This run uses the ASAP7 PDK with modified .lib files. The gates' delay, capacitance and power values were changed, so the results differ from those of the original ASAP7. The other PDK files (.lef, .gds, wire RC) are unchanged.

File: src/rtl/cpu_pkg.sv
// ---------------------------------------------------------------------------
// cpu_pkg
// Shared definitions for the accumulator CPU: the opcode encoding, the
// sequencer state encoding and helpers giving the two memory-mapped I/O
// addresses (display register and switch port) for an A-bit address field.
// ---------------------------------------------------------------------------
package cpu_pkg;

    typedef enum logic [2:0] {
        OP_LOAD  = 3'd0,
        OP_STORE = 3'd1,
        OP_ADD   = 3'd2,
        OP_SUB   = 3'd3,
        OP_XOR   = 3'd4,
        OP_BNZ   = 3'd5,
        OP_JMP   = 3'd6,
        OP_HALT  = 3'd7
    } opcode_t;

    typedef enum logic [1:0] {
        S_IDLE  = 2'd0,
        S_FETCH = 2'd1,
        S_EXEC  = 2'd2,
        S_HALT  = 2'd3
    } state_t;

    // Second-to-last word of the address space is the display register.
    function automatic int unsigned disp_addr(input int unsigned a);
        return (32'd1 << a) - 32'd2;
    endfunction

    // Last word of the address space reads the switch port.
    function automatic int unsigned switch_addr(input int unsigned a);
        return (32'd1 << a) - 32'd1;
    endfunction

endpackage

File: src/rtl/cpu_core_if.sv
// ---------------------------------------------------------------------------
// cpu_core_if
// Program-load bus into the CPU's instruction/data memory.
//   prog_we   : write strobe (the core only honours it while stopped)
//   prog_addr : word address, A bits
//   prog_data : word to write, WORD_W bits
// master drives the bus (loader / testbench), slave is the core.
// ---------------------------------------------------------------------------
interface cpu_core_if #(
    parameter int WORD_W = 8,
    parameter int A      = 5
);
    logic              prog_we;
    logic [A-1:0]      prog_addr;
    logic [WORD_W-1:0] prog_data;

    modport master (output prog_we, output prog_addr, output prog_data);
    modport slave  (input  prog_we, input  prog_addr, input  prog_data);
endinterface

File: src/rtl/cpu_alu.sv
// ---------------------------------------------------------------------------
// cpu_alu
// Combinational accumulator datapath for LOAD/ADD/SUB/XOR.
//   acc     : current accumulator
//   operand : word read from memory or the switch port
//   opcode  : decoded opcode
//   result  : new accumulator value (acc unchanged for other opcodes)
// Arithmetic wraps modulo 2**WORD_W; no carry/borrow is kept.
// ---------------------------------------------------------------------------
module cpu_alu
    import cpu_pkg::*;
#(
    parameter int WORD_W = 8
) (
    input  logic [WORD_W-1:0] acc,
    input  logic [WORD_W-1:0] operand,
    input  opcode_t           opcode,
    output logic [WORD_W-1:0] result
);

    always_comb begin
        result = acc;
        case (opcode)
            OP_LOAD: result = operand;
            OP_ADD:  result = acc + operand;
            OP_SUB:  result = acc - operand;
            OP_XOR:  result = acc ^ operand;
            default: result = acc;
        endcase
    end

endmodule

File: src/rtl/cpu_core.sv
// ---------------------------------------------------------------------------
// cpu_core
// Tiny accumulator CPU. Every instruction takes a FETCH and an EXEC cycle.
// Instruction word = {opcode, addr}; the top two addresses are I/O:
// 2**A-2 is the display register (write-only), 2**A-1 the switch port
// (read-only). Memory is loaded through the program bus while stopped.
//   clock     : rising-edge clock
//   n_reset   : asynchronous active-low reset (memory is not cleared)
//   run       : 1 = execute, 0 = stop and allow program load
//   prog      : program-load bus (slave side)
//   switches  : input port
//   disp      : display register
//   acc       : accumulator
//   pc        : program counter
//   busy      : high in FETCH or EXEC
//   halted    : high after a HALT until run drops
// WORD_W must be at least OP_W+2 and OP_W at least 3.
// ---------------------------------------------------------------------------
module cpu_core
    import cpu_pkg::*;
#(
    parameter int WORD_W = 8,
    parameter int OP_W   = 3
) (
    input  logic                       clock,
    input  logic                       n_reset,
    input  logic                       run,
    cpu_core_if.slave                  prog,
    input  logic [WORD_W-1:0]          switches,
    output logic [WORD_W-1:0]          disp,
    output logic [WORD_W-1:0]          acc,
    output logic [WORD_W-OP_W-1:0]     pc,
    output logic                       busy,
    output logic                       halted
);

    localparam int A     = WORD_W - OP_W;
    localparam int DEPTH = 2 ** A;
    localparam logic [A-1:0] DISP_ADDR = A'(disp_addr(A));
    localparam logic [A-1:0] SW_ADDR   = A'(switch_addr(A));

    logic [WORD_W-1:0] mem [DEPTH];
    logic [WORD_W-1:0] ir;
    state_t            state;

    logic [OP_W-1:0]   ir_op;
    logic [A-1:0]      ir_addr;
    opcode_t           opc;
    logic              op_nop;
    logic [WORD_W-1:0] operand;
    logic [WORD_W-1:0] alu_result;

    assign ir_op   = ir[WORD_W-1 -: OP_W];
    assign ir_addr = ir[A-1:0];
    assign opc     = opcode_t'(ir_op[2:0]);

    // Opcodes beyond the eight defined ones only exist with a wider field;
    // they execute as NOPs.
    if (OP_W > 3) begin : g_wide_op
        assign op_nop = |ir_op[OP_W-1:3];
    end else begin : g_narrow_op
        assign op_nop = 1'b0;
    end

    assign operand = (ir_addr == SW_ADDR) ? switches : mem[ir_addr];

    cpu_alu #(.WORD_W(WORD_W)) u_alu (
        .acc     (acc),
        .operand (operand),
        .opcode  (opc),
        .result  (alu_result)
    );

    // Memory has no reset so a loaded program survives n_reset. Loading is
    // only possible while stopped; program STOREs skip both I/O addresses.
    always_ff @(posedge clock) begin
        if (state == S_IDLE && prog.prog_we) begin
            mem[prog.prog_addr] <= prog.prog_data;
        end else if (state == S_EXEC && !op_nop && opc == OP_STORE &&
                     ir_addr != DISP_ADDR && ir_addr != SW_ADDR) begin
            mem[ir_addr] <= acc;
        end
    end

    // Sequencer and architectural registers. busy/halted are registered
    // alongside the state so they change on the same edge as the state.
    // Leaving EXEC with run low clears pc last, overriding any jump.
    always_ff @(posedge clock or negedge n_reset) begin
        if (!n_reset) begin
            state  <= S_IDLE;
            pc     <= '0;
            ir     <= '0;
            acc    <= '0;
            disp   <= '0;
            busy   <= 1'b0;
            halted <= 1'b0;
        end else begin
            case (state)
                S_IDLE: begin
                    if (run) begin
                        state <= S_FETCH;
                        busy  <= 1'b1;
                    end
                end
                S_FETCH: begin
                    ir    <= mem[pc];
                    pc    <= pc + 1'b1;
                    state <= S_EXEC;
                end
                S_EXEC: begin
                    if (!op_nop) begin
                        case (opc)
                            OP_LOAD, OP_ADD, OP_SUB, OP_XOR: acc <= alu_result;
                            OP_STORE: if (ir_addr == DISP_ADDR) disp <= acc;
                            OP_BNZ:   if (acc != '0) pc <= ir_addr;
                            OP_JMP:   pc <= ir_addr;
                            default: ;
                        endcase
                    end
                    if (!op_nop && opc == OP_HALT) begin
                        state  <= S_HALT;
                        busy   <= 1'b0;
                        halted <= 1'b1;
                    end else if (!run) begin
                        state <= S_IDLE;
                        busy  <= 1'b0;
                        pc    <= '0;
                    end else begin
                        state <= S_FETCH;
                    end
                end
                S_HALT: begin
                    if (!run) begin
                        state  <= S_IDLE;
                        halted <= 1'b0;
                        pc     <= '0;
                    end
                end
                default: state <= S_IDLE;
            endcase
        end
    end

endmodule
File: src/flat_wrapper.sv
// flat-port wrapper written by rule: the top's interface ports become plain ports
module cpu_core_flat import cpu_pkg::*;
#(
    parameter int WORD_W = 8,
    parameter int OP_W   = 3
)
  (clock, n_reset, run, switches, disp, acc, pc, busy, halted, prog_prog_we, prog_prog_addr, prog_prog_data);
  cpu_core_if #(.WORD_W(WORD_W)) prog_i ();
  input  logic clock;
  input  logic n_reset;
  input  logic run;
  input  logic [WORD_W-1:0] switches;
  output logic [WORD_W-1:0] disp;
  output logic [WORD_W-1:0] acc;
  output logic [WORD_W-OP_W-1:0] pc;
  output logic busy;
  output logic halted;
  input wire logic [$bits(prog_i.prog_we)-1:0] prog_prog_we;
  input wire logic [$bits(prog_i.prog_addr)-1:0] prog_prog_addr;
  input wire logic [$bits(prog_i.prog_data)-1:0] prog_prog_data;
  assign prog_i.prog_we = prog_prog_we;
  assign prog_i.prog_addr = prog_prog_addr;
  assign prog_i.prog_data = prog_prog_data;
  cpu_core #(.WORD_W(WORD_W), .OP_W(OP_W)) u_core (.clock(clock), .n_reset(n_reset), .run(run), .prog(prog_i), .switches(switches), .disp(disp), .acc(acc), .pc(pc), .busy(busy), .halted(halted));
endmodule
File: config.mk
export PLATFORM = asap7
export DESIGN_NAME = cpu_core_flat
export DESIGN_NICKNAME = d
export VERILOG_FILES = /design/src/rtl/cpu_pkg.sv /design/src/rtl/cpu_core_if.sv /design/src/rtl/cpu_alu.sv /design/src/rtl/cpu_core.sv /design/src/flat_wrapper.sv
export SDC_FILE = /design/constraint.sdc
export NUM_CORES = 1
export LEC_CHECK = 0
export BUFFER_PORTS_ARGS = -buffer_cell BUFx2_ASAP7_75t_R
export CAP_MARGIN = 20
export CORE_ASPECT_RATIO = 0.5
export CORE_MARGIN = 3
export CORE_UTILIZATION = 45
export CORNER = TC
export DETAILED_ROUTE_END_ITERATION = 8
export GPL_TIMING_DRIVEN = 0
export PLACE_DENSITY = 0.71
export SLEW_MARGIN = 25
export SYNTH_ARGS = -nofsm -noshare
export SYNTH_HDL_FRONTEND = slang
export SYNTH_SLANG_ARGS = --single-unit
export TC_NLDM_LIB_FILES = /design/modified/asap7sc7p5t_AO_RVT_TT_nldm_211120.lib /design/modified/asap7sc7p5t_INVBUF_RVT_TT_nldm_220122.lib /design/modified/asap7sc7p5t_OA_RVT_TT_nldm_211120.lib /design/modified/asap7sc7p5t_SIMPLE_RVT_TT_nldm_211120.lib /design/modified/asap7sc7p5t_SEQ_RVT_TT_nldm_220123.lib
export TNS_END_PERCENT = 30
File: constraint.sdc
# times in ps, capacitances in fF
create_clock -name clock -period 665 [get_ports clock]
set_input_delay 66.5 -clock clock [delete_from_list [all_inputs] [get_ports clock]]
set_output_delay 66.5 -clock clock [all_outputs]
set_load 5 [all_outputs]
File: asap7_excerpts/config.mk
# From asap7/config.mk (excerpt)
# The design's config.mk overrides what is set with ?=.
export DONT_USE_CELLS          = *x1p*_ASAP7* *xp*_ASAP7*
export DONT_USE_CELLS          += SDF* ICG*
export PLACE_DENSITY ?= 0.60
export MIN_ROUTING_LAYER       ?= M2
export MIN_CLK_ROUTING_LAYER   ?= M4
export MAX_ROUTING_LAYER       ?= M7
File: asap7_excerpts/tech.lef
# From asap7/lef/asap7_tech_1x_201209.lef (excerpt)
LAYER M2
  TYPE ROUTING ;
  DIRECTION HORIZONTAL ;
  WIDTH 0.018 ;
  PITCH 0.045 0.036 ;
END M2
LAYER M3
  TYPE ROUTING ;
  DIRECTION VERTICAL ;
  PITCH 0.036 ;
  WIDTH 0.018 ;
END M3
LAYER M4
  TYPE ROUTING ;
  DIRECTION HORIZONTAL ;
  PITCH 0.048 ;
  WIDTH 0.024 ;
END M4
LAYER M5
  TYPE ROUTING ;
  DIRECTION VERTICAL ;
  PITCH 0.048 ;
  WIDTH 0.024 ;
END M5
LAYER M6
  TYPE ROUTING ;
  DIRECTION HORIZONTAL ;
  PITCH 0.064 ;
  WIDTH 0.032 ;
END M6
LAYER M7
  TYPE ROUTING ;
  DIRECTION VERTICAL ;
  PITCH 0.064 ;
  WIDTH 0.032 ;
  TYPE ROUTING ;
  DIRECTION VERTICAL ;
END M7
# From asap7/lef/asap7sc7p5t_28_R_1x_220121a.lef (excerpt)
SITE asap7sc7p5t
  CLASS CORE ;
  SIZE 0.054 BY 0.270 ;
END asap7sc7p5t
File: asap7_excerpts/setRC.tcl
# From asap7/setRC.tcl (excerpt)
# kohm/um and fF/um, for estimates until the routed wires are extracted.
set_layer_rc -layer M2 -resistance 4.62311E-02 -capacitance 1.84542E-01
set_layer_rc -layer M3 -resistance 3.63251E-02 -capacitance 1.53955E-01
set_layer_rc -layer M4 -resistance 2.03083E-02 -capacitance 1.89434E-01
set_layer_rc -layer M5 -resistance 1.93005E-02 -capacitance 1.71593E-01
set_layer_rc -layer M6 -resistance 1.18619E-02 -capacitance 1.76146E-01
set_layer_rc -layer M7 -resistance 1.25311E-02 -capacitance 1.47030E-01
set_wire_rc -signal -resistance 3.23151E-02 -capacitance 1.73323E-01
set_wire_rc -clock -resistance 5.13971E-02 -capacitance 1.44549E-01
File: asap7_excerpts/modified/cells.lib
/* Modified .lib (not the original ASAP7 values) */
/* An excerpt, not the whole library; the values are the modified ones that the flow read. It holds,
   for a selection of cell families, the type with the most instances after synthesis of run 1. Some
   cells of the worst setup path after synthesis of run 1 are included. Delay tables are given for
   some arcs of that path, cut to the rows and columns near its slews and loads. Of an arc's
   conditions, only those that set its delay on the path are kept. The other tables are samples, cut
   to their first index points. All files have the units and conditions of the first. Everything
   else is left out. */
/* /design/modified/asap7sc7p5t_AO_RVT_TT_nldm_211120.lib (modified) */
library (asap7sc7p5t_AO_RVT_TT_nldm_211120) {
  delay_model : table_lookup;
  capacitive_load_unit (1,ff);
  leakage_power_unit : "1pW";
  time_unit : "1ps";
  voltage_unit : "1V";
  nom_voltage : 0.7;
  lu_table_template (delay_template_7x7_x1) {
    variable_1 : input_net_transition;
    variable_2 : total_output_net_capacitance;
  }
  cell (AO21x1_ASAP7_75t_R) {
    area : 0.08748;
    leakage_power () {
      value : 215.973;
    }
    pin (Y) {
      direction : output;
      function : "(A1 * A2) + (B)";
      timing () {
        related_pin : "A2";
        timing_sense : positive_unate;
        timing_type : combinational;
        cell_fall (delay_template_7x7_x1) {
          index_1 ("20, 40, 80");
          index_2 ("0.72, 1.44");
          values ( \
            "30.3402, 34.2555", \
            "36.7589, 40.8424", \
            "45.675, 49.8958" \
          );
        }
      }
    }
    pin (A1) {
      direction : input;
      capacitance : 0.478181;
      rise_capacitance : 0.478181;
      fall_capacitance : 0.470832;
    }
    pin (A2) {
      direction : input;
      capacitance : 0.490217;
      rise_capacitance : 0.490217;
      fall_capacitance : 0.489865;
    }
    pin (B) {
      direction : input;
      capacitance : 0.490834;
      rise_capacitance : 0.485479;
      fall_capacitance : 0.490834;
    }
  }
}
/* /design/modified/asap7sc7p5t_INVBUF_RVT_TT_nldm_220122.lib (modified) */
library (asap7sc7p5t_INVBUF_RVT_TT_nldm_211120) {
  lu_table_template (delay_template_7x7_x1) {
    variable_1 : input_net_transition;
    variable_2 : total_output_net_capacitance;
  }
  cell (BUFx2_ASAP7_75t_R) {
    area : 0.0729;
    leakage_power () {
      value : 291.952;
    }
    pin (Y) {
      direction : output;
      function : "A";
      timing () {
        related_pin : "A";
        timing_sense : positive_unate;
        timing_type : combinational;
        cell_fall (delay_template_7x7_x1) {
          index_1 ("5, 10, 20");
          index_2 ("1.44, 2.88");
          values ( \
            "24.0097, 27.973", \
            "26.2006, 30.1921", \
            "30.9846, 34.8648" \
          );
        }
      }
    }
    pin (A) {
      direction : input;
      capacitance : 0.368653;
      rise_capacitance : 0.368653;
      fall_capacitance : 0.368619;
    }
  }
  cell (INVx1_ASAP7_75t_R) {
    area : 0.04374;
    leakage_power () {
      value : 123.293;
    }
    pin (Y) {
      direction : output;
      function : "!A";
      timing () {
        related_pin : "A";
        timing_sense : negative_unate;
        timing_type : combinational;
        cell_rise (delay_template_7x7_x1) {
          index_1 ("5, 10");
          index_2 ("0.72, 1.44, 2.88");
          values ( \
            "6.28551, 8.95554, 14.1737", \
            "7.91642, 10.5705, 15.7547" \
          );
        }
      }
    }
    pin (A) {
      direction : input;
      capacitance : 0.539337;
      rise_capacitance : 0.539337;
      fall_capacitance : 0.539093;
    }
  }
}
/* /design/modified/asap7sc7p5t_OA_RVT_TT_nldm_211120.lib (modified) */
library (asap7sc7p5t_OA_RVT_TT_nldm_211120) {
  lu_table_template (delay_template_7x7_x1) {
    variable_1 : input_net_transition;
    variable_2 : total_output_net_capacitance;
  }
  power_lut_template (power_template_7x7_x1) {
    variable_1 : input_transition_time;
    variable_2 : total_output_net_capacitance;
  }
  cell (OA211x2_ASAP7_75t_R) {
    area : 0.11664;
    pin (Y) {
      direction : output;
      function : "(A1 * B * C) + (A2 * B * C)";
      timing () {
        related_pin : "A1";
        timing_sense : positive_unate;
        timing_type : combinational;
        cell_rise (delay_template_7x7_x1) {
          index_1 ("10, 20, 40");
          index_2 ("1.44, 2.88");
          values ( \
            "37.8733, 43.6014", \
            "42.1026, 47.81", \
            "50.0198, 55.7503" \
          );
        }
      }
    }
    pin (A1) {
      direction : input;
      capacitance : 0.47833;
      rise_capacitance : 0.473461;
      fall_capacitance : 0.47833;
    }
    pin (A2) {
      direction : input;
      capacitance : 0.50657;
      rise_capacitance : 0.506318;
      fall_capacitance : 0.50657;
    }
    pin (B) {
      direction : input;
      capacitance : 0.385936;
      rise_capacitance : 0.385936;
      fall_capacitance : 0.379798;
    }
    pin (C) {
      direction : input;
      capacitance : 0.396365;
      rise_capacitance : 0.396365;
      fall_capacitance : 0.387939;
    }
  }
  cell (OA21x2_ASAP7_75t_R) {
    area : 0.10206;
    leakage_power () {
      value : 348.531;
    }
    pin (Y) {
      direction : output;
      function : "(A1 * B) + (A2 * B)";
      internal_power () {
        related_pin : "B";
        when : "(!A1 * A2)";
        rise_power (power_template_7x7_x1) {
          index_1 ("5, 10");
          index_2 ("1.44, 2.88, 5.76");
          values ( \
            "0.236852, 0.248298, 0.259911", \
            "0.231803, 0.242903, 0.254813" \
          );
        }
      }
    }
    pin (A1) {
      direction : input;
      capacitance : 0.54359;
      rise_capacitance : 0.536202;
      fall_capacitance : 0.54359;
    }
    pin (A2) {
      direction : input;
      capacitance : 0.573193;
      rise_capacitance : 0.572246;
      fall_capacitance : 0.573193;
    }
    pin (B) {
      direction : input;
      capacitance : 0.561201;
      rise_capacitance : 0.561201;
      fall_capacitance : 0.553809;
    }
  }
}
/* /design/modified/asap7sc7p5t_SIMPLE_RVT_TT_nldm_211120.lib (modified) */
library (asap7sc7p5t_SIMPLE_RVT_TT_nldm_211120) {
  lu_table_template (delay_template_7x7_x1) {
    variable_1 : input_net_transition;
    variable_2 : total_output_net_capacitance;
  }
  power_lut_template (power_template_7x7_x1) {
    variable_1 : input_transition_time;
    variable_2 : total_output_net_capacitance;
  }
  cell (AND2x2_ASAP7_75t_R) {
    area : 0.08748;
    leakage_power () {
      value : 340.014;
    }
    pin (Y) {
      direction : output;
      function : "(A * B)";
    }
    pin (A) {
      direction : input;
      capacitance : 0.376994;
      rise_capacitance : 0.376994;
      fall_capacitance : 0.36668;
    }
    pin (B) {
      direction : input;
      capacitance : 0.410531;
      rise_capacitance : 0.410299;
      fall_capacitance : 0.410531;
    }
  }
  cell (AND3x1_ASAP7_75t_R) {
    area : 0.08748;
    pin (Y) {
      direction : output;
      function : "(A * B * C)";
      timing () {
        related_pin : "C";
        timing_sense : positive_unate;
        timing_type : combinational;
        cell_fall (delay_template_7x7_x1) {
          index_1 ("20, 40");
          index_2 ("0.72, 1.44, 2.88");
          values ( \
            "28.484, 32.2142, 39.0797", \
            "36.1089, 39.997, 47.0377" \
          );
        }
      }
    }
    pin (A) {
      direction : input;
      capacitance : 0.460009;
      rise_capacitance : 0.4595;
      fall_capacitance : 0.460009;
    }
    pin (B) {
      direction : input;
      capacitance : 0.431352;
      rise_capacitance : 0.431352;
      fall_capacitance : 0.422059;
    }
    pin (C) {
      direction : input;
      capacitance : 0.430786;
      rise_capacitance : 0.430786;
      fall_capacitance : 0.420636;
    }
  }
  cell (FAx1_ASAP7_75t_R) {
    area : 0.20412;
    pin (CON) {
      direction : output;
      function : "(!A * !B) + (!A * !CI) + (!B * !CI)";
      timing () {
        related_pin : "B";
        timing_sense : negative_unate;
        timing_type : combinational;
        when : "(!A * CI)";
        cell_rise (delay_template_7x7_x1) {
          index_1 ("5, 10, 20");
          index_2 ("0.72, 1.44, 2.88");
          values ( \
            "32.3379, 41.3856, 59.0752", \
            "34.3704, 43.4685, 61.2848", \
            "39.2671, 48.4508, 66.2775" \
          );
        }
      }
    }
    pin (SN) {
      direction : output;
      function : "(A * B * !CI) + (A * !B * CI) + (!A * B * CI) + (!A * !B * !CI)";
    }
    pin (A) {
      direction : input;
      capacitance : 1.40676;
      rise_capacitance : 1.40393;
      fall_capacitance : 1.40676;
    }
    pin (B) {
      direction : input;
      capacitance : 1.53747;
      rise_capacitance : 1.53681;
      fall_capacitance : 1.53747;
    }
    pin (CI) {
      direction : input;
      capacitance : 1.15073;
      rise_capacitance : 1.14907;
      fall_capacitance : 1.15073;
    }
  }
  cell (MAJx2_ASAP7_75t_R) {
    area : 0.13122;
    leakage_power () {
      value : 334.29;
    }
    pin (Y) {
      direction : output;
      function : "(A * B) + (A * C) + (B * C)";
    }
    pin (A) {
      direction : input;
      capacitance : 0.460166;
      rise_capacitance : 0.459886;
      fall_capacitance : 0.460166;
    }
    pin (B) {
      direction : input;
      capacitance : 0.868337;
      rise_capacitance : 0.861453;
      fall_capacitance : 0.868337;
    }
    pin (C) {
      direction : input;
      capacitance : 0.738438;
      rise_capacitance : 0.738438;
      fall_capacitance : 0.737797;
    }
  }
  cell (NAND2x1_ASAP7_75t_R) {
    area : 0.08748;
    leakage_power () {
      value : 168.786;
    }
    pin (Y) {
      direction : output;
      function : "(!A) + (!B)";
      timing () {
        related_pin : "B";
        timing_sense : negative_unate;
        timing_type : combinational;
        cell_fall (delay_template_7x7_x1) {
          index_1 ("10, 20, 40");
          index_2 ("0.72, 1.44, 2.88");
          values ( \
            "11.2383, 14.1788, 19.892", \
            "14.0978, 18.0901, 24.4891", \
            "17.8071, 23.3209, 31.9706" \
          );
        }
      }
      internal_power () {
        related_pin : "B";
        rise_power (power_template_7x7_x1) {
          index_1 ("5, 10, 20");
          index_2 ("0.72, 1.44");
          values ( \
            "0.20359, 0.211688", \
            "0.19558, 0.201926", \
            "0.187657, 0.192485" \
          );
        }
      }
    }
    pin (A) {
      direction : input;
      capacitance : 0.881263;
      rise_capacitance : 0.881263;
      fall_capacitance : 0.849034;
    }
    pin (B) {
      direction : input;
      capacitance : 0.881395;
      rise_capacitance : 0.88007;
      fall_capacitance : 0.881395;
    }
  }
  cell (NOR2x1_ASAP7_75t_R) {
    area : 0.08748;
    leakage_power () {
      value : 94.3722;
    }
    pin (Y) {
      direction : output;
      function : "(!A * !B)";
      timing () {
        related_pin : "A";
        timing_sense : negative_unate;
        timing_type : combinational;
        cell_fall (delay_template_7x7_x1) {
          index_1 ("40, 80, 160");
          index_2 ("0.72, 1.44");
          values ( \
            "19.739, 23.969", \
            "26.6902, 32.0553", \
            "36.0738, 43.4349" \
          );
        }
      }
    }
    pin (A) {
      direction : input;
      capacitance : 0.941278;
      rise_capacitance : 0.905918;
      fall_capacitance : 0.941278;
    }
    pin (B) {
      direction : input;
      capacitance : 0.956149;
      rise_capacitance : 0.956149;
      fall_capacitance : 0.953827;
    }
  }
  cell (OR3x1_ASAP7_75t_R) {
    area : 0.08748;
    leakage_power () {
      value : 244.991;
    }
    pin (Y) {
      direction : output;
      function : "(A) + (B) + (C)";
    }
    pin (A) {
      direction : input;
      capacitance : 0.538273;
      rise_capacitance : 0.538273;
      fall_capacitance : 0.536365;
    }
    pin (B) {
      direction : input;
      capacitance : 0.503286;
      rise_capacitance : 0.492986;
      fall_capacitance : 0.503286;
    }
    pin (C) {
      direction : input;
      capacitance : 0.503547;
      rise_capacitance : 0.492285;
      fall_capacitance : 0.503547;
    }
  }
  cell (OR4x1_ASAP7_75t_R) {
    area : 0.10206;
    pin (Y) {
      direction : output;
      function : "(A) + (B) + (C) + (D)";
      timing () {
        related_pin : "D";
        timing_sense : positive_unate;
        timing_type : combinational;
        cell_fall (delay_template_7x7_x1) {
          index_1 ("10, 20");
          index_2 ("0.72, 1.44");
          values ( \
            "45.5984, 50.5088", \
            "47.8543, 52.79" \
          );
        }
      }
    }
    pin (A) {
      direction : input;
      capacitance : 0.542519;
      rise_capacitance : 0.542519;
      fall_capacitance : 0.539173;
    }
    pin (B) {
      direction : input;
      capacitance : 0.502188;
      rise_capacitance : 0.492377;
      fall_capacitance : 0.502188;
    }
    pin (C) {
      direction : input;
      capacitance : 0.498477;
      rise_capacitance : 0.488696;
      fall_capacitance : 0.498477;
    }
    pin (D) {
      direction : input;
      capacitance : 0.516181;
      rise_capacitance : 0.504861;
      fall_capacitance : 0.516181;
    }
  }
  cell (TIEHIx1_ASAP7_75t_R) {
    area : 0.04374;
    leakage_power () {
      value : 1.78874;
    }
    pin (H) {
      direction : output;
      function : "1";
    }
  }
  cell (XNOR2x2_ASAP7_75t_R) {
    area : 0.16038;
    leakage_power () {
      value : 491.997;
    }
    pin (Y) {
      direction : output;
      function : "(A * B) + (!A * !B)";
      timing () {
        related_pin : "A";
        timing_sense : positive_unate;
        timing_type : combinational;
        when : "B";
        cell_rise (delay_template_7x7_x1) {
          index_1 ("5, 10");
          index_2 ("1.44, 2.88");
          values ( \
            "20.78, 24.287", \
            "21.8756, 25.3821" \
          );
        }
      }
    }
    pin (A) {
      direction : input;
      capacitance : 0.748944;
      rise_capacitance : 0.745663;
      fall_capacitance : 0.748944;
    }
    pin (B) {
      direction : input;
      capacitance : 0.724068;
      rise_capacitance : 0.724068;
      fall_capacitance : 0.643543;
    }
  }
}
/* /design/modified/asap7sc7p5t_SEQ_RVT_TT_nldm_220123.lib (modified) */
library (asap7sc7p5t_SEQ_RVT_TT_nldm_220123) {
  lu_table_template (delay_template_7x7) {
    variable_1 : input_net_transition;
    variable_2 : total_output_net_capacitance;
  }
  power_lut_template (passive_power_template_7x1) {
    variable_1 : input_transition_time;
  }
  cell (DFFASRHQNx1_ASAP7_75t_R) {
    area : 0.37908;
    pin (QN) {
      direction : output;
      function : "IQN";
      timing () {
        related_pin : "CLK";
        timing_sense : non_unate;
        timing_type : rising_edge;
        cell_fall (delay_template_7x7) {
          index_1 ("5, 10");
          index_2 ("0.72, 1.44");
          values ( \
            "53.8858, 59.877", \
            "55.6486, 61.6536" \
          );
        }
      }
    }
    pin (CLK) {
      direction : input;
      capacitance : 0.351803;
      rise_capacitance : 0.351803;
      fall_capacitance : 0.350433;
    }
    pin (D) {
      direction : input;
      capacitance : 0.426876;
      rise_capacitance : 0.426876;
      fall_capacitance : 0.424654;
    }
    pin (RESETN) {
      direction : input;
      capacitance : 0.56224;
      rise_capacitance : 0.56224;
      fall_capacitance : 0.560366;
    }
    pin (SETN) {
      direction : input;
      capacitance : 0.820382;
      rise_capacitance : 0.818702;
      fall_capacitance : 0.820382;
    }
    ff (IQN,IQNN) {
      clear : "!SETN";
      clocked_on : "CLK";
      next_state : "!D";
      preset : "!RESETN";
    }
  }
  cell (DFFHQNx1_ASAP7_75t_R) {
    area : 0.2916;
    leakage_power () {
      value : 307.848;
    }
    pin (QN) {
      direction : output;
      function : "IQN";
    }
    pin (CLK) {
      direction : input;
      capacitance : 0.360799;
      rise_capacitance : 0.360595;
      fall_capacitance : 0.360799;
      internal_power () {
        when : "(!D * !QN)";
        fall_power (passive_power_template_7x1) {
          index_1 ("5, 10");
          values ( \
            "0.694343, 0.69019" \
          );
        }
      }
    }
    pin (D) {
      direction : input;
      capacitance : 0.424705;
      rise_capacitance : 0.424705;
      fall_capacitance : 0.422337;
    }
    ff (IQN,IQNN) {
      clocked_on : "CLK";
      next_state : "!D";
    }
  }
}
# results with the modified .lib
# Word level (Yosys, flattened, before mapping)
# Memory sizes are Yosys's and may differ from the RTL's. A register that Yosys moved wholly into a read port is not among the register bits.
# Index checks and enable logic that the tools add are counted.
[totals]
reg_bits = 25
word_cells = 76
mem_bits_ro = 0
latchBits = 0
ram_bits = 256
mem_count = 1
inputBits = 25
output_inout_bits = 23
[classes]
muxes = 27
n_eq_ne = 18
div_mod_pow = 0
n_shift = 0
magnitude_cmp = 0
bitwise_logic = 1
reduce_logical = 20
add_sub_neg = 3
mul = 0
[mem_list]
columns = ["memory", "words", "width", "read_ports", "rd_ports_with_merged_regs", "write_ports", "line_no", "rtl"]
rows = [
  ["u_core.mem", 32, 8, 2, 1, 1, "cpu_core.sv:42", "logic [WORD_W-1:0] mem [DEPTH];"],
]
[ops]
columns = ["cell", "count"]
rows = [
  ["$pmux 8 s4", 1],
  ["$mux 5", 5],
  ["$mux 8", 2],
  ["$pmux 5 s3", 1],
  ["$eq 3x3->1 const B", 4],
  ["$reduce_and 3->1", 4],
  ["$mux 1", 11],
  ["$eq 5x5->1 const B", 2],
  ["$ne 5x5->1 const B", 2],
  ["$pmux 5 s2", 1],
  ["$add 8x8->8", 1],
  ["$pmux 2 s4", 1],
  ["$reduce_bool 8->1", 1],
  ["$reduce_or 8->1", 1],
  ["$sub 8x8->8", 1],
  ["$xor 8x8->8", 1],
  ["$eq 3x2->1 const B", 2],
  ["$mux 2", 3],
  ["$ne 2x2->1 const B", 3],
  ["$add 5x1->5 const B", 1],
  ["$eq 2x2->1 const B", 2],
  ["$logic_and 1x1->1", 4],
  ["$pmux 1 s2", 2],
  ["$reduce_and 2->1", 2],
  ["other kinds (10)", 11],
]

# Longest topological paths before layout
# Gate-level depths: netlist of run 1.
[depth]
depth_word = 9
ltp_mapped = 20
depth_no_buf = 16

# By module
# A second synthesis of run 1 with hierarchy kept.
[hier_totals]
cells_unflattened = 2103
area_unflattened_um2 = 263.927
[by_module_without_submodules]
columns = ["module", "instances", "cells_each", "area_each_um2"]
rows = [
  ["cpu_core", 1, 1974, 249.887],
  ["cpu_alu", 1, 129, 14.041],
]

# Worst setup path after synthesis of run 1
# Ideal clock, no wire load.
[synth_timing]
path_kind = "register to register"
startpoint = "register u_core.ir[0], read port of u_core.mem"
endpoint = "register u_core.acc[7]"
n_path_buf = 3
path_stages_with_launch = 19
synth_period_minus_slack_ps = 743.0
t_arrival_ps = 721.7
setup_ps = 21.3
setup_slack_ps = -78.0
path_cell_list = "DFFASRHQNx1 > BUFx6f > BUFx6f > OA211x2 > OR4x1 > NAND3x1 > AO211x2 > NAND2x1 > AO21x1 > AO32x1 > BUFx2 > FAx1 > NOR2x1 > AND3x1 > AOI221x1 > AND4x1 > OA211x2 > OA211x2 > AO211x2"
[synth_via]
elab_chain_len = 4
elab_cells_between_ends = 7
classes_between = "2 x add/sub; 1 x eq/ne; 2 x mux; 1 x bitwise; 1 x memory"
[synth_rtl]
columns = ["item", "line_no", "rtl"]
rows = [
  ["start: declaration", "cpu_core.sv:43", "logic [WORD_W-1:0] ir;"],
  ["$mem_v2 32x8 or $eq 5x5->1 (tied branches)", "n/a", ""],
  ["$mux 8 *", "cpu_core.sv:65", "assign operand = (ir_addr == SW_ADDR) ? switches : mem[ir_addr];"],
  ["$sub 8x8->8, or another cell as far along", "cpu_alu.sv:26", "OP_SUB: result = acc - operand;"],
  ["$pmux 8 s4 *", "cpu_alu.sv:23", "case (opcode)"],
  ["end signal: assignment", "cpu_core.sv:113", "OP_LOAD, OP_ADD, OP_SUB, OP_XOR: acc <= alu_result;"],
  ["end: declaration", "cpu_core.sv:31", "output logic [WORD_W-1:0] acc,"],
]
# Every way passes the cells marked *; elsewhere a longest branch is shown, timed or not.
# A chain may end at the register's enable or synchronous reset.

# Worst setup path after layout of run 1
# Ends and elaborated chain as after synthesis.

# Cells and area after synthesis of run 1, for the excerpt's cell types
[synth_cell_usage]
columns = ["cell", "count", "total_area_um2"]
rows = [
  ["NAND2x1", 417, 36.479],
  ["OA21x2", 280, 28.577],
  ["DFFHQNx1", 256, 74.650],
  ["BUFx2", 193, 14.070],
  ["OA211x2", 175, 20.412],
  ["INVx1", 139, 6.080],
  ["AO21x1", 129, 11.285],
  ["OR3x1", 88, 7.698],
  ["AND2x2", 77, 6.736],
  ["OR4x1", 41, 4.184],
  ["AND3x1", 35, 3.062],
  ["DFFASRHQNx1", 33, 12.510],
  ["NOR2x1", 32, 2.799],
  ["XNOR2x2", 15, 2.406],
  ["MAJx2", 2, 0.262],
  ["FAx1", 1, 0.204],
  ["TIEHIx1", 1, 0.044],
  ["other types (30)", 216, 29.539],
  ["total", 2130, 260.997],
]

# Cell delays on the worst setup path before layout of run 1
# Ideal clock, no wire load.
[synth_launch]
path_kind = "register to register"
launch_clk_at_ps = 0.0
[synth_path_arcs]
columns = ["cell", "arc", "edges", "in_slew_ps", "fanout", "load_fF", "arc_delay_ps"]
rows = [
  ["DFFASRHQNx1", "CLK->QN", "rise->fall", 0.0, 1, 0.83, 53.0],
  ["BUFx6f", "A->Y", "fall->fall", 22.9, 7, 5.85, 31.7],
  ["BUFx6f", "A->Y", "fall->fall", 15.1, 10, 5.94, 28.4],
  ["OA211x2", "C->Y", "fall->fall", 15.0, 1, 0.52, 52.1],
  ["OR4x1", "D->Y", "fall->fall", 17.1, 1, 1.02, 49.3],
  ["NAND3x1", "C->Y", "fall->rise", 19.8, 2, 1.44, 31.2],
  ["AO211x2", "B->Y", "rise->rise", 36.7, 4, 2.27, 46.0],
  ["NAND2x1", "B->Y", "rise->fall", 22.1, 6, 2.77, 24.8],
  ["AO21x1", "A2->Y", "fall->fall", 34.0, 1, 0.40, 33.0],
  ["AO32x1", "A3->Y", "fall->fall", 10.9, 1, 0.37, 38.8],
  ["BUFx2", "A->Y", "fall->fall", 12.8, 2, 2.28, 29.8],
  ["FAx1", "B->CON", "fall->rise", 16.1, 3, 2.17, 55.6],
  ["NOR2x1", "A->Y", "rise->fall", 91.6, 2, 1.18, 31.7],
  ["AND3x1", "C->Y", "fall->fall", 32.7, 1, 0.75, 33.5],
  ["AOI221x1", "C->Y", "fall->rise", 12.7, 1, 0.43, 16.8],
  ["AND4x1", "C->Y", "rise->rise", 24.7, 2, 1.38, 50.8],
  ["OA211x2", "A1->Y", "rise->rise", 28.5, 2, 1.38, 45.2],
  ["OA211x2", "A1->Y", "rise->rise", 19.8, 1, 0.69, 39.0],
  ["AO211x2", "B->Y", "rise->rise", 15.8, 1, 0.43, 31.1],
]
[synth_capture]
t_arrival_ps = 721.7
required_time_ps = 643.7
setup_slack_ps = -78.0

# results with the modified .lib
==> impl_metrics.csv, run 1 <==
group,metric,value,unit
outcome,status,"finished with violations",
floorplan,pin_count,48,
setup_path,cp_max_fo,8,
detailed_routing,vias,21570,
sta,fmax,1251,MHz
clock_tree,clk_latency,114,ps
floorplan,die_h,23.03,um
grt,gr-usage-m3,19.94,%
sta,max_slew_margin,50.36,%
clock_tree,cts_buffers,19,
sta,clock_skew,9.954,ps
grt,grt_pass1_vias,18200,
clock_tree,cts_root_buffer,"BUFx8",
detailed_routing,initialDrtViolationCount,688,
floorplan,core_area,569.5,sq um
yosys,ys_seq_area_share,33.39,%
sta,period_minus_slack,799.4,ps
yosys,synth_area_leaders,"DFFHQNx1 29%, NAND2x1 14%, OA21x2 11%, OA211x2 7.8%, BUFx2 5.4%",
grt,grtUsagem2,23.38,%
yosys,synth-main-ff-cell,"DFFHQNx1",
yosys,synth_largest_area_cell,"DFFHQNx1",
sta,fin_crit_sh,120.2,%
clock_tree,clk_pin_slew,20,ps
flow_run,cap_violations,0,
grt,grt-ovfl-total,0,
clock_tree,cts_tree,"built",
grt,top_usage_layer,"M2",
power_and_ir_drop,pwr_density_cell,14260,mW/mm^2
outcome,violations,"setup timing",
sta,final.setup.worst_slack,-134.4,ps
detailed_routing,drt_wl_total,8531,um
floorplan,rows,62,
setup_path,cp-start-kind,"register",
clock_tree,cts_max_path_buffers,3,
grt,grt_use_m4,5.693,%
yosys,yosysTopAreaCellShare,28.60,%
floorplan,dieArea,922.5,sq um
setup_path,path_class,"reg2reg",
clock_tree,cts_sinks,289,
yosys,syn_area,261.0,sq um
floorplan,start_util,45.83,%
min_path,holdCritPathClass,"in2async",
setup_path,critPathArrivalTime,891,ps
detailed_routing,antenna_left,0,
finish,antennaDiodeCount,0,
finish,drive_gt1_share,40.48,%
sta,setup-tns-final,-325.0,ps
grt,grt_max_degree,34,
clock_tree,htreeDepth,1,
placed_design,hpwl,6435,um
yosys,yosysUniqueCellTypes,47,
yosys,async_flop_share,11.42,%
floorplan,die_x,40.06,um
detailed_routing,via_per_inst,9.029,
sta,slew_violations,0,
placed_design,io_buffers,46,
finish,syn2layout_area_growth,7.614,%
detailed_routing,drtPass1Iterations,4,
sta,worst_slew_pin_slew,158.9,ps
setup_path,critPathRequiredTime,757,ps
yosys,synth-seq-cells,289,
grt,gr-usage-all-layers,10.60,%
finish,nets,2247,
sta,finalHoldViolations,0,
placed_design,routabilityCongestion,0.6886,
yosys,ys_warn_count,1,
setup_path,cp-end-kind,"register",
finish,final_cell_mix,"411 x NAND2x1, 280 x OA21x2, 256 x DFFHQNx1",
power_and_ir_drop,vdd_ir_drop_max,5.543,mV
finish,layout_commonest_cell,"NAND2x1",
yosys,syn_area_per_cell,0.1225,sq um
sta,rsz0062_at_grt,"true",
power_and_ir_drop,leakage,483.2,nW
detailed_routing,drc,0,
yosys,syn_inst,2130,
placed_design,pre_cts_slack,-154.6,ps
detailed_routing,post_drt_wl_per_cell,3.571,um
grt,grt_pass1_wl,11890,um
sta,finalSetupViolCount,4,
-- synth_stat cells, types with 2 or more instances --
cell type / count
XOR2x2: 2
AND2x2: 77
NOR2x1: 32
AO221x1: 53
OA22x2: 6
AO21x1: 129
AOI22x1: 12
OA31x2: 3
AO32x1: 5
BUFx2: 193
AO31x2: 2
AND4x1: 9
AO33x2: 4
OAI21x1: 11
XNOR2x2: 15
AOI221x1: 8
BUFx3: 16
AOI211x1: 2
AO222x2: 6
NAND3x1: 3
OR3x1: 88
OA211x2: 175
OAI22x1: 5
BUFx6f: 5
OA21x2: 280
AO22x1: 5
MAJx2: 2
AND3x1: 35
BUFx4f: 2
AO211x2: 3
AOI21x1: 19
BUFx12f: 4
INVx1: 139
OR4x1: 41
DFFASRHQNx1: 33
DFFHQNx1: 256
OR2x2: 22
NAND2x1: 417
NOR3x1: 3
-- power by group --
group	switching (W)	internal [W]
registers	0.000184	0.00106
clock network	0.000164	0.000294
logic	0.000961	0.00134
-- cells by family after synthesis --
logic type	Yosys count	share of synthesized area [%]
xor gates and xnor gates	17	1.045
AOI/OAI and AO/OA	729	31.29
buffers and inverters	360	9.055
adders and majority gates	3	0.1788
DFF	289	33.39
and+or+nand+nor	731	25.02
other	1	0.01676
-- state kept, by name, summed over array words and instances, names as in the netlist --
name           flops
u_core.acc         8
u_core.busy        1
u_core.disp        8
u_core.halted      1
u_core.ir          8
u_core.mem       256
u_core.pc          5
u_core.state       2
-- area by class of cell --
cell class / instances / area (sq um)
tie: 33 / 1.443
multi-input combinational: 1480 / 150.8
inverter: 140 / 6.211
sequential: 289 / 87.16
tap: 156 / 4.549
clock inverter: 8 / 1.225
fill: 2953 / 288.6
clock buffer: 25 / 6.182
buffer: 193 / 17.66
timing repair buffer: 65 / 5.599
-- per-stage QoR --
step | util (%) | std cells | total power (W) | hold WS (ps) | area (sq um)
4_1_cts | 49.31 | 2396 | 0.003926 | 4.710 | 280.8
3_5_place_dp | 47.57 | 2364 | 0.003437 | 77.02 | 270.9
5_1_grt | 49.32 | 2389 | 0.004070 | 7.808 | 280.9
6_report | 49.32 | 2389 | 0.004004 | 5.914 | 280.9
2_1_floorplan | - | 2162 | 0.003082 | 44.70 | 263.0
3_3_place_gp | 47.57 | 2364 | 0.003424 | 76.94 | 270.9
-- critical path: stages, from the launching register on --
cell         delay (ps)
DFFASRHQNx1          62
BUFx6f               37
BUFx12f              32
BUFx12f              26
OA211x2              44
OR3x1                42
AOI22x1              44
AO211x2              62
NAND2x2              23
AO21x1               32
AO32x1               50
FAx1                 65
NOR2x1               30
AND3x1               31
AOI221x1             17
AND4x1               52
OA211x2              47
OA211x2              40
AO211x2              30
-- layer usage --
layer  vias to the layer above  routed length (um)
M1                        7530                   -
M2                       11630                2828
M3                        2053                3751
M4                         308                1511
M5                          44                 317
M6                           2                 121
M7                           -                   1
-- repair_timing --
| item | in CTS | in global routing |
|---|---|---|
| resized for setup | 71 | 23 |
| endpoints found under the setup margin | 261 | 192 |
| hold buffers | 1 | 0 |
| cloned | 6 | 1 |
| hold endpoints to repair | 33 | 0 |
| setup buffers | 9 | 2 |
| pin swaps | 20 | 20 |
-- path summary, 6_finish.rpt --
kind / startpoint / end / slack [ps] / cells past startpoint
max: u_core.ir[0]$_DFFE_PN0P_ / u_core.acc[7]$_DFFE_PN0P_ / -134 / 18
min: n_reset / u_core.state[1]$_DFFE_PN0P_ / 6 / 2
max reg2reg: u_core.ir[0]$_DFFE_PN0P_ / u_core.acc[7]$_DFFE_PN0P_ / -134 / 18
min reg2reg: u_core.mem[15][6]$_DFFE_PP_ / u_core.mem[15][6]$_DFFE_PP_ / 77 / 2
max in group asynchronous: n_reset / u_core.pc[2]$_DFFE_PN0P_ / 624 / 2
min in group clock: run / u_core.state[0]$_DFFE_PN0P_ / 21 / 3
No activity file was read; power rests on OpenSTA's default activity.
==> inputs of run 2 (changes only) <==
--- a/config.mk
+++ b/config.mk
@@ -7,13 +7,15 @@
 export LEC_CHECK = 0
 export BUFFER_PORTS_ARGS = -buffer_cell BUFx2_ASAP7_75t_R
 export CAP_MARGIN = 20
+export CELL_PAD_IN_SITES_DETAIL_PLACEMENT = 0
+export CELL_PAD_IN_SITES_GLOBAL_PLACEMENT = 1
 export CORE_ASPECT_RATIO = 0.5
 export CORE_MARGIN = 3
 export CORE_UTILIZATION = 45
 export CORNER = TC
 export DETAILED_ROUTE_END_ITERATION = 8
 export GPL_TIMING_DRIVEN = 0
-export PLACE_DENSITY = 0.71
+export PLACE_DENSITY = 0.84
 export SLEW_MARGIN = 25
 export SYNTH_ARGS = -nofsm -noshare
 export SYNTH_HDL_FRONTEND = slang
# results with the modified .lib
==> run 2 against run 1 <==
Net effect:
- non-clock buffer count is 6 higher
- final area increased by 0.25%
- combinational power is 3% higher
- core utilization up 0.13 points
- die area stayed put
- first-iteration DRC count decreased by 5.1%
- the run still ends with setup timing unresolved
- critical path depth increased by 1
- count of clock-buffer cells in the layout fell by 2
- register-to-register slack improved by 5 ps
- flip-flop and latch count is the same
- hold slack got worse by 0.91 ps
- largest cell class unchanged
- via count shrank 0.36%
==> impl_metrics.csv, run 2 (synthesized netlist as in run 1, its figures left out) <==
group,metric,value,unit
grt,grt_pass1_vias,17960,
sta,slew_violations,0,
floorplan,start_util,45.83,%
floorplan,die_h,23.03,um
finish,layout_commonest_cell,"NAND2x1",
floorplan,core_area,569.5,sq um
clock_tree,clk_pin_slew,22,ps
sta,fmax,1258,MHz
finish,final_cell_mix,"411 x NAND2x1, 280 x OA21x2, 256 x DFFHQNx1",
sta,final.setup.worst_slack,-129.8,ps
flow_run,cap_violations,0,
power_and_ir_drop,pwr_density_cell,14500,mW/mm^2
detailed_routing,wirelength_m2,2944,um
detailed_routing,m4RoutedLength,1508,um
sta,setup-tns-final,-321.7,ps
setup_path,critPathRequiredTime,759,ps
setup_path,path_class,"reg2reg",
floorplan,die_x,40.06,um
finish,largest_reg_flops,256,
grt,grt-ovfl-total,0,
sta,max_slew_margin,50.71,%
outcome,violations,"setup timing",
detailed_routing,top_layer,"M6",
placed_design,io_buffers,46,
sta,rsz0062_at_grt,"true",
grt,grt_pass1_wl,11860,um
power_and_ir_drop,leakage,485.0,nW
setup_path,cp_max_fo,10,
clock_tree,cts_root_buffer,"BUFx8",
detailed_routing,m3_length,3866,um
floorplan,dieArea,922.5,sq um
clock_tree,htreeDepth,1,
sta,worst_slew_pin_slew,157.7,ps
detailed_routing,initialDrtViolationCount,653,
finish,fill_cells,2973,
setup_path,rrSetupSlack,-130,ps
placed_design,dpl.cell_count,2364,
power_and_ir_drop,vdd_ir_drop_max,5.685,mV
detailed_routing,drc,0,
finish,nets,2253,
outcome,status,"finished with violations",
clock_tree,cts_tree,"built",
setup_path,ff2ff_path_depth,19,
floorplan,rows,62,
floorplan,pin_count,48,
clock_tree,cts_max_path_buffers,3,
finish,final_cells,2395,
detailed_routing,drt_wl_total,8629,um
sta,finalHoldViolations,0,
finish,largest_register,"u_core.mem",
setup_path,cp-end-kind,"register",
finish,antennaDiodeCount,0,
sta,period_minus_slack,794.8,ps
placed_design,pre_cts_slack,-154.4,ps
sta,clock_skew,10.29,ps
setup_path,cp-start-kind,"register",
setup_path,r2r_start,"u_core.ir[1]$_DFFE_PN0P_",
clock_tree,cts_buffers,19,
detailed_routing,vias,21490,
detailed_routing,drtPass1Iterations,4,
setup_path,critPathArrivalTime,888,ps
setup_path,regToRegEndpoint,"u_core.acc[7]$_DFFE_PN0P_",
placed_design,hpwl,6571,um
detailed_routing,via_per_inst,8.974,
min_path,holdCritPathClass,"in2async",
clock_tree,clk_latency,114,ps
detailed_routing,post_drt_wl_per_cell,3.603,um
clock_tree,cts_sinks,289,
finish,syn2layout_area_growth,7.888,%
finish,drive_gt1_share,40.64,%
grt,grt_max_degree,34,
detailed_routing,antenna_left,0,
grt,gr-usage-all-layers,10.60,%
sta,finalSetupViolCount,4,
placed_design,routabilityCongestion,0.6771,
sta,fin_crit_sh,119.5,%
[run 2: cell count changes in the layout (fill, tap and decap cells not counted), sizes merged]
cell / previous run / this run
BUF: 283 / 287
CKINVDC: 2 / 1
INV: 146 / 149
[run 2: layout make-up]
cell class | instances | area, sq um | share of cell area [%]
Multi-Input combinational cell | 1480 | 150.8 | 53.57
Sequential cell | 289 | 87.16 | 30.95
Buffer | 191 | 17.07 | 6.063
Timing Repair Buffer | 73 | 6.896 | 2.449
Clock buffer | 23 | 6.401 | 2.273
Inverter | 140 | 6.211 | 2.206
Tap cell | 156 | 4.549 | 1.615
Tie cell | 33 | 1.443 | 0.5126
Clock inverter | 10 | 1.006 | 0.3573
[run 2: through the flow]
step                area [sq um]  utilization [%]  power [W]  hold slack [ps]
finish                     281.6            49.44   0.004083            5.001
global route               281.6            49.44   0.004153            5.729
CTS                        279.9            49.15   0.003978            4.492
detailed placement         270.9            47.57   0.003444            76.62
global placement           270.9            47.57   0.003434            76.97
floorplan                  263.0                -   0.003082            44.70
[run 2: critical path: stages, from the launching register on]
cell and delay [ps]:
DFFASRHQNx1 61, BUFx6f 34, INVx1 25, AND2x4 45, BUFx12f 33, AOI221x1 37, AOI22x1 46, AO211x2 60
NAND2x2 17, BUFx6f 30, OA21x2 36, XNOR2x2 30, FAx1 59, INVx1 26, NAND2x1 20, AO221x1 35
AND4x1 50, OA211x2 46, OA211x2 40, AO211x2 30
[run 2: report_power, final]
| part | internal [W] | leakage, nW | switching (W) |
|---|---|---|---|
| Clock | 0.000309 | 23.5 | 0.000165 |
| Combinational | 0.00140 | 379 | 0.000974 |
| Sequential | 0.00106 | 82.8 | 0.000179 |
| Total | 0.00276 | 485 | 0.00132 |
[run 2: worst max-delay path by stage]
stage                              from                   endpoint  slack, ps  cells past startpoint
6_report       u_core.ir[1]$_DFFE_PN0P_  u_core.acc[7]$_DFFE_PN0P_       -130                     19
5_1_grt        u_core.ir[0]$_DFFE_PN0P_  u_core.acc[7]$_DFFE_PN0P_       -144                     19
4_1_cts        u_core.ir[0]$_DFFE_PN0P_  u_core.acc[7]$_DFFE_PN0P_       -115                     18
3_5_place_dp   u_core.ir[1]$_DFFE_PN0P_  u_core.acc[7]$_DFFE_PN0P_       -154                     19
3_3_place_gp   u_core.ir[1]$_DFFE_PN0P_  u_core.acc[7]$_DFFE_PN0P_       -152                     19
2_1_floorplan  u_core.ir[0]$_DFFE_PN0P_  u_core.acc[7]$_DFFE_PN0P_        -55                     19
[run 2: routing by layer]
metal | track usage (%) | vias up
M6 | 0.1298 | 0
M2 | 23.74 | 11750
M1 | - | 7542
M5 | 2.082 | 21
M3 | 20.40 | 1943
M7 | 0 | -
M4 | 5.296 | 234
[run 2: what timing repair did]
item | 4_1_cts | 5_1_grt
hold buffers | 1 | 0
endpoints found under the hold margin | 33 | 0
endpoints found under the setup margin | 262 | 257
pin swaps | 19 | 23
resized for setup | 51 | 27
cloned | 3 | 3
setup buffers | 13 | 7
==> inputs of run 3 (changes only) <==
--- a/config.mk
+++ b/config.mk
@@ -19,6 +19,8 @@
 export SLEW_MARGIN = 25
 export SYNTH_ARGS = -nofsm -noshare
 export SYNTH_HDL_FRONTEND = slang
+export SYNTH_HIERARCHICAL = 1
+export SYNTH_MINIMUM_KEEP_SIZE = 0
 export SYNTH_SLANG_ARGS = --single-unit
 export TC_NLDM_LIB_FILES = /design/modified/asap7sc7p5t_AO_RVT_TT_nldm_211120.lib /design/modified/asap7sc7p5t_INVBUF_RVT_TT_nldm_220122.lib /design/modified/asap7sc7p5t_OA_RVT_TT_nldm_211120.lib /design/modified/asap7sc7p5t_SIMPLE_RVT_TT_nldm_211120.lib /design/modified/asap7sc7p5t_SEQ_RVT_TT_nldm_220123.lib
 export TNS_END_PERCENT = 30
# results with the modified .lib
==> run 3 against run 2 <==
Net effect:
- the flow still finishes with violations (setup timing)
- total power down 1.0%
- clock skew shrank 0.15 ps
- via count rose by 10%
- clock power barely moved
- routed wire length grew 22%
- combinational power barely moved
- final area increased by 1.4%
- global-route usage is 2.2 points higher
- critical path depth is 1 lower
- count of clock-buffer cells in the layout increased by 1
- non-clock buffer count grew 8
- flip-flop and latch count is the same
- largest cell class unchanged
==> impl_metrics.csv, run 3 <==
group,metric,value,unit
finish,syn2layout_area_growth,8.192,%
clock_tree,cts_sinks,289,
detailed_routing,antenna_left,0,
power_and_ir_drop,pwr-share-seq,28.8,%
power_and_ir_drop,pwr-share-clk,11.8,%
grt,gr-usage-all-layers,12.82,%
placed_design,routabilityCongestion,0.7428,
power_and_ir_drop,p_comb_share,59.4,%
yosys,async_flop_share,11.42,%
finish,layout_commonest_cell,"AOI21x1",
detailed_routing,drc,0,
power_and_ir_drop,pwr_density_cell,14160,mW/mm^2
yosys,synth-main-ff-cell,"DFFHQNx1",
sta,rsz0062_at_grt,"true",
detailed_routing,initialDrtViolationCount,662,
floorplan,die_x,40.25,um
finish,antennaDiodeCount,0,
placed_design,io_buffers,46,
sta,clock_skew,10.14,ps
sta,period_minus_slack,798.0,ps
yosys,synthTopCellsByCount,"267 x AOI21x1, 265 x AND3x1, 256 x DFFHQNx1, 196 x BUFx2, 175 x AO21x1",
power_and_ir_drop,leakage,466.6,nW
detailed_routing,post_drt_wl_per_cell,4.399,um
floorplan,dieArea,930.8,sq um
sta,slew_violations,0,
power_and_ir_drop,power.switching,0.001456,W
detailed_routing,wirelength_m2,3328,um
clock_tree,cts_buffers,18,
sta,fin_crit_sh,120.0,%
floorplan,start_util,46.12,%
detailed_routing,m3_length,4465,um
power_and_ir_drop,vdd_ir_drop_max,7.004,mV
floorplan,core_area,572.2,sq um
setup_path,cp_max_fo,10,
flow_run,cap_violations,0,
yosys,synth-seq-cells,289,
detailed_routing,drtPass1Iterations,6,
finish,nets,2243,
sta,fmax,1253,MHz
yosys,syn_area,263.9,sq um
floorplan,rows,62,
yosys,yosysTopAreaCellShare,28.28,%
detailed_routing,vias,23750,
power_and_ir_drop,total_power,0.004042,W
yosys,ys_seq_area_share,33.02,%
sta,final.setup.worst_slack,-133.0,ps
sta,setup-tns-final,-652.1,ps
setup_path,critPathArrivalTime,890,ps
setup_path,critPathRequiredTime,757,ps
clock_tree,htreeDepth,1,
yosys,syn_area_per_cell,0.1255,sq um
finish,largest_register,"u_core/mem",
finish,largest_reg_flops,256,
yosys,yosysUniqueCellTypes,55,
clock_tree,clk_latency,114,ps
detailed_routing,drt_wl_total,10490,um
clock_tree,cts_tree,"built",
yosys,synth_largest_area_cell,"DFFHQNx1",
clock_tree,clk_pin_slew,21,ps
yosys,ys_warn_count,34,
finish,fin_util,49.90,%
grt,grt-ovfl-total,0,
outcome,violations,"setup timing",
power_and_ir_drop,netSwitchingFraction,36.03,%
clock_tree,cts_max_path_buffers,3,
sta,max_slew_margin,47.78,%
sta,worst_slew_pin_slew,167.1,ps
yosys,synth.most_common_cell,"AOI21x1",
grt,grt_max_degree,34,
placed_design,hpwl,7979,um
setup_path,cp-end-kind,"register",
setup_path,path_class,"reg2reg",
yosys,synth_area_leaders,"DFFHQNx1 28%, AOI21x1 12%, AND3x1 8.8%, OA211x2 6.1%, AO21x1 5.8%",
grt,grt_pass1_vias,19410,
min_path,holdCritPathClass,"in2async",
finish,drive_gt1_share,32.27,%
floorplan,pin_count,48,
clock_tree,cts_root_buffer,"BUFx8",
power_and_ir_drop,internal-power,0.002585,W
grt,grt_pass1_wl,13970,um
finish,final_cell_mix,"267 x AOI21x1, 265 x AND3x1, 256 x DFFHQNx1",
sta,hold_ws,5.370,ps
setup_path,cp-start-kind,"register",
detailed_routing,m4RoutedLength,2088,um
sta,finalSetupViolCount,7,
sta,finalHoldViolations,0,
detailed_routing,via_per_inst,9.961,
outcome,status,"finished with violations",
floorplan,die_h,23.13,um
yosys,syn_inst,2103,
-- run 3: worst paths after layout --
| check | from | endpoint | slack [ps] | depth (start not counted) |
|---|---|---|---|---|
| setup / recovery | u_core/ir[0]$_DFFE_PN0P_ | u_core/acc[5]$_DFFE_PN0P_ | -133 | 18 |
| hold / removal | n_reset | u_core/acc[1]$_DFFE_PN0P_ | 5 | 2 |
| setup reg to reg | u_core/ir[0]$_DFFE_PN0P_ | u_core/acc[5]$_DFFE_PN0P_ | -133 | 18 |
| hold reg to reg | u_core/mem[30][5]$_DFFE_PP_ | u_core/mem[30][5]$_DFFE_PP_ | 57 | 1 |
| max in group asynchronous | n_reset | u_core/ir[2]$_DFFE_PN0P_ | 625 | 2 |
| min in group clock | run | u_core/state[0]$_DFFE_PN0P_ | 18 | 4 |
-- run 3: power groups by stage --
stage	combinational, W	sequential, W	clock (W)
CTS	0.00230	0.00116	0.000471
detailed placement	0.00221	0.00118	0
finish	0.00240	0.00116	0.000476
floorplan	0.00181	0.00113	0
global route	0.00242	0.00117	0.000486
global placement	0.00220	0.00118	0
-- run 3: critical path: stages (launching register included) --
cell and delay (ps):
DFFASRHQNx1 80, INVx1 20, BUFx2 51, BUFx4f 51, AO21x1 34, AOI221x1 34, AO221x1 60, OA211x2 72
AND2x4 38, XNOR2x2 26, FAx1 50, FAx1 55, INVx1 27, OAI21x1 22, OAI21x1 33, BUFx6f 32
XNOR2x1 19, AO221x1 37, AO21x1 25
-- run 3: final cells by class --
class	count	area, sq um
clock inverter	8	0.9185
inverter	129	5.788
buffer	209	18.84
tie	33	1.443
clock buffer	24	6.503
timing repair buffer	63	5.482
multi-input combinational	1473	154.9
fill	2960	286.7
sequential	289	87.16
tap	156	4.549
-- run 3: what timing repair did --
item,CTS,global route
pin swaps,14,0
hold buffers,2,0
setup buffers,9,1
endpoints found under the setup margin,7,7
endpoints found under the hold margin,35,0
gates resized for setup,40,6
cloned,2,0
-- run 3: layer usage --
metal | track usage [%] | part of all wire (%)
M5 | 3.734 | 4.9
M7 | 0.01209 | 0.019
M2 | 27.50 | 32
M3 | 23.47 | 43
M4 | 7.870 | 20
M6 | 0.5589 | 0.82
-- run 3: cell families after synthesis --
kind of cell	Yosys count	share of synthesized area, %
AOI/OAI and AO/OA	812	35.65
and+or+nand+nor	640	21.69
buffers and inverters	340	8.325
DFF	289	33.02
xor gates and xnor gates	16	0.9833
adders and majority gates	5	0.3038
other	1	0.01657
-- run 3: through the flow --
stage          instances  instance area [sq um]  worst slack (ps)
6_report            2384                  285.5            -133.0
5_1_grt             2384                  285.5            -138.0
4_1_cts             2383                  285.2            -112.7
3_5_place_dp        2340                  275.0            -165.0
3_3_place_gp        2337                  274.7            -166.7
2_1_floorplan       2135                  266.8            -54.60
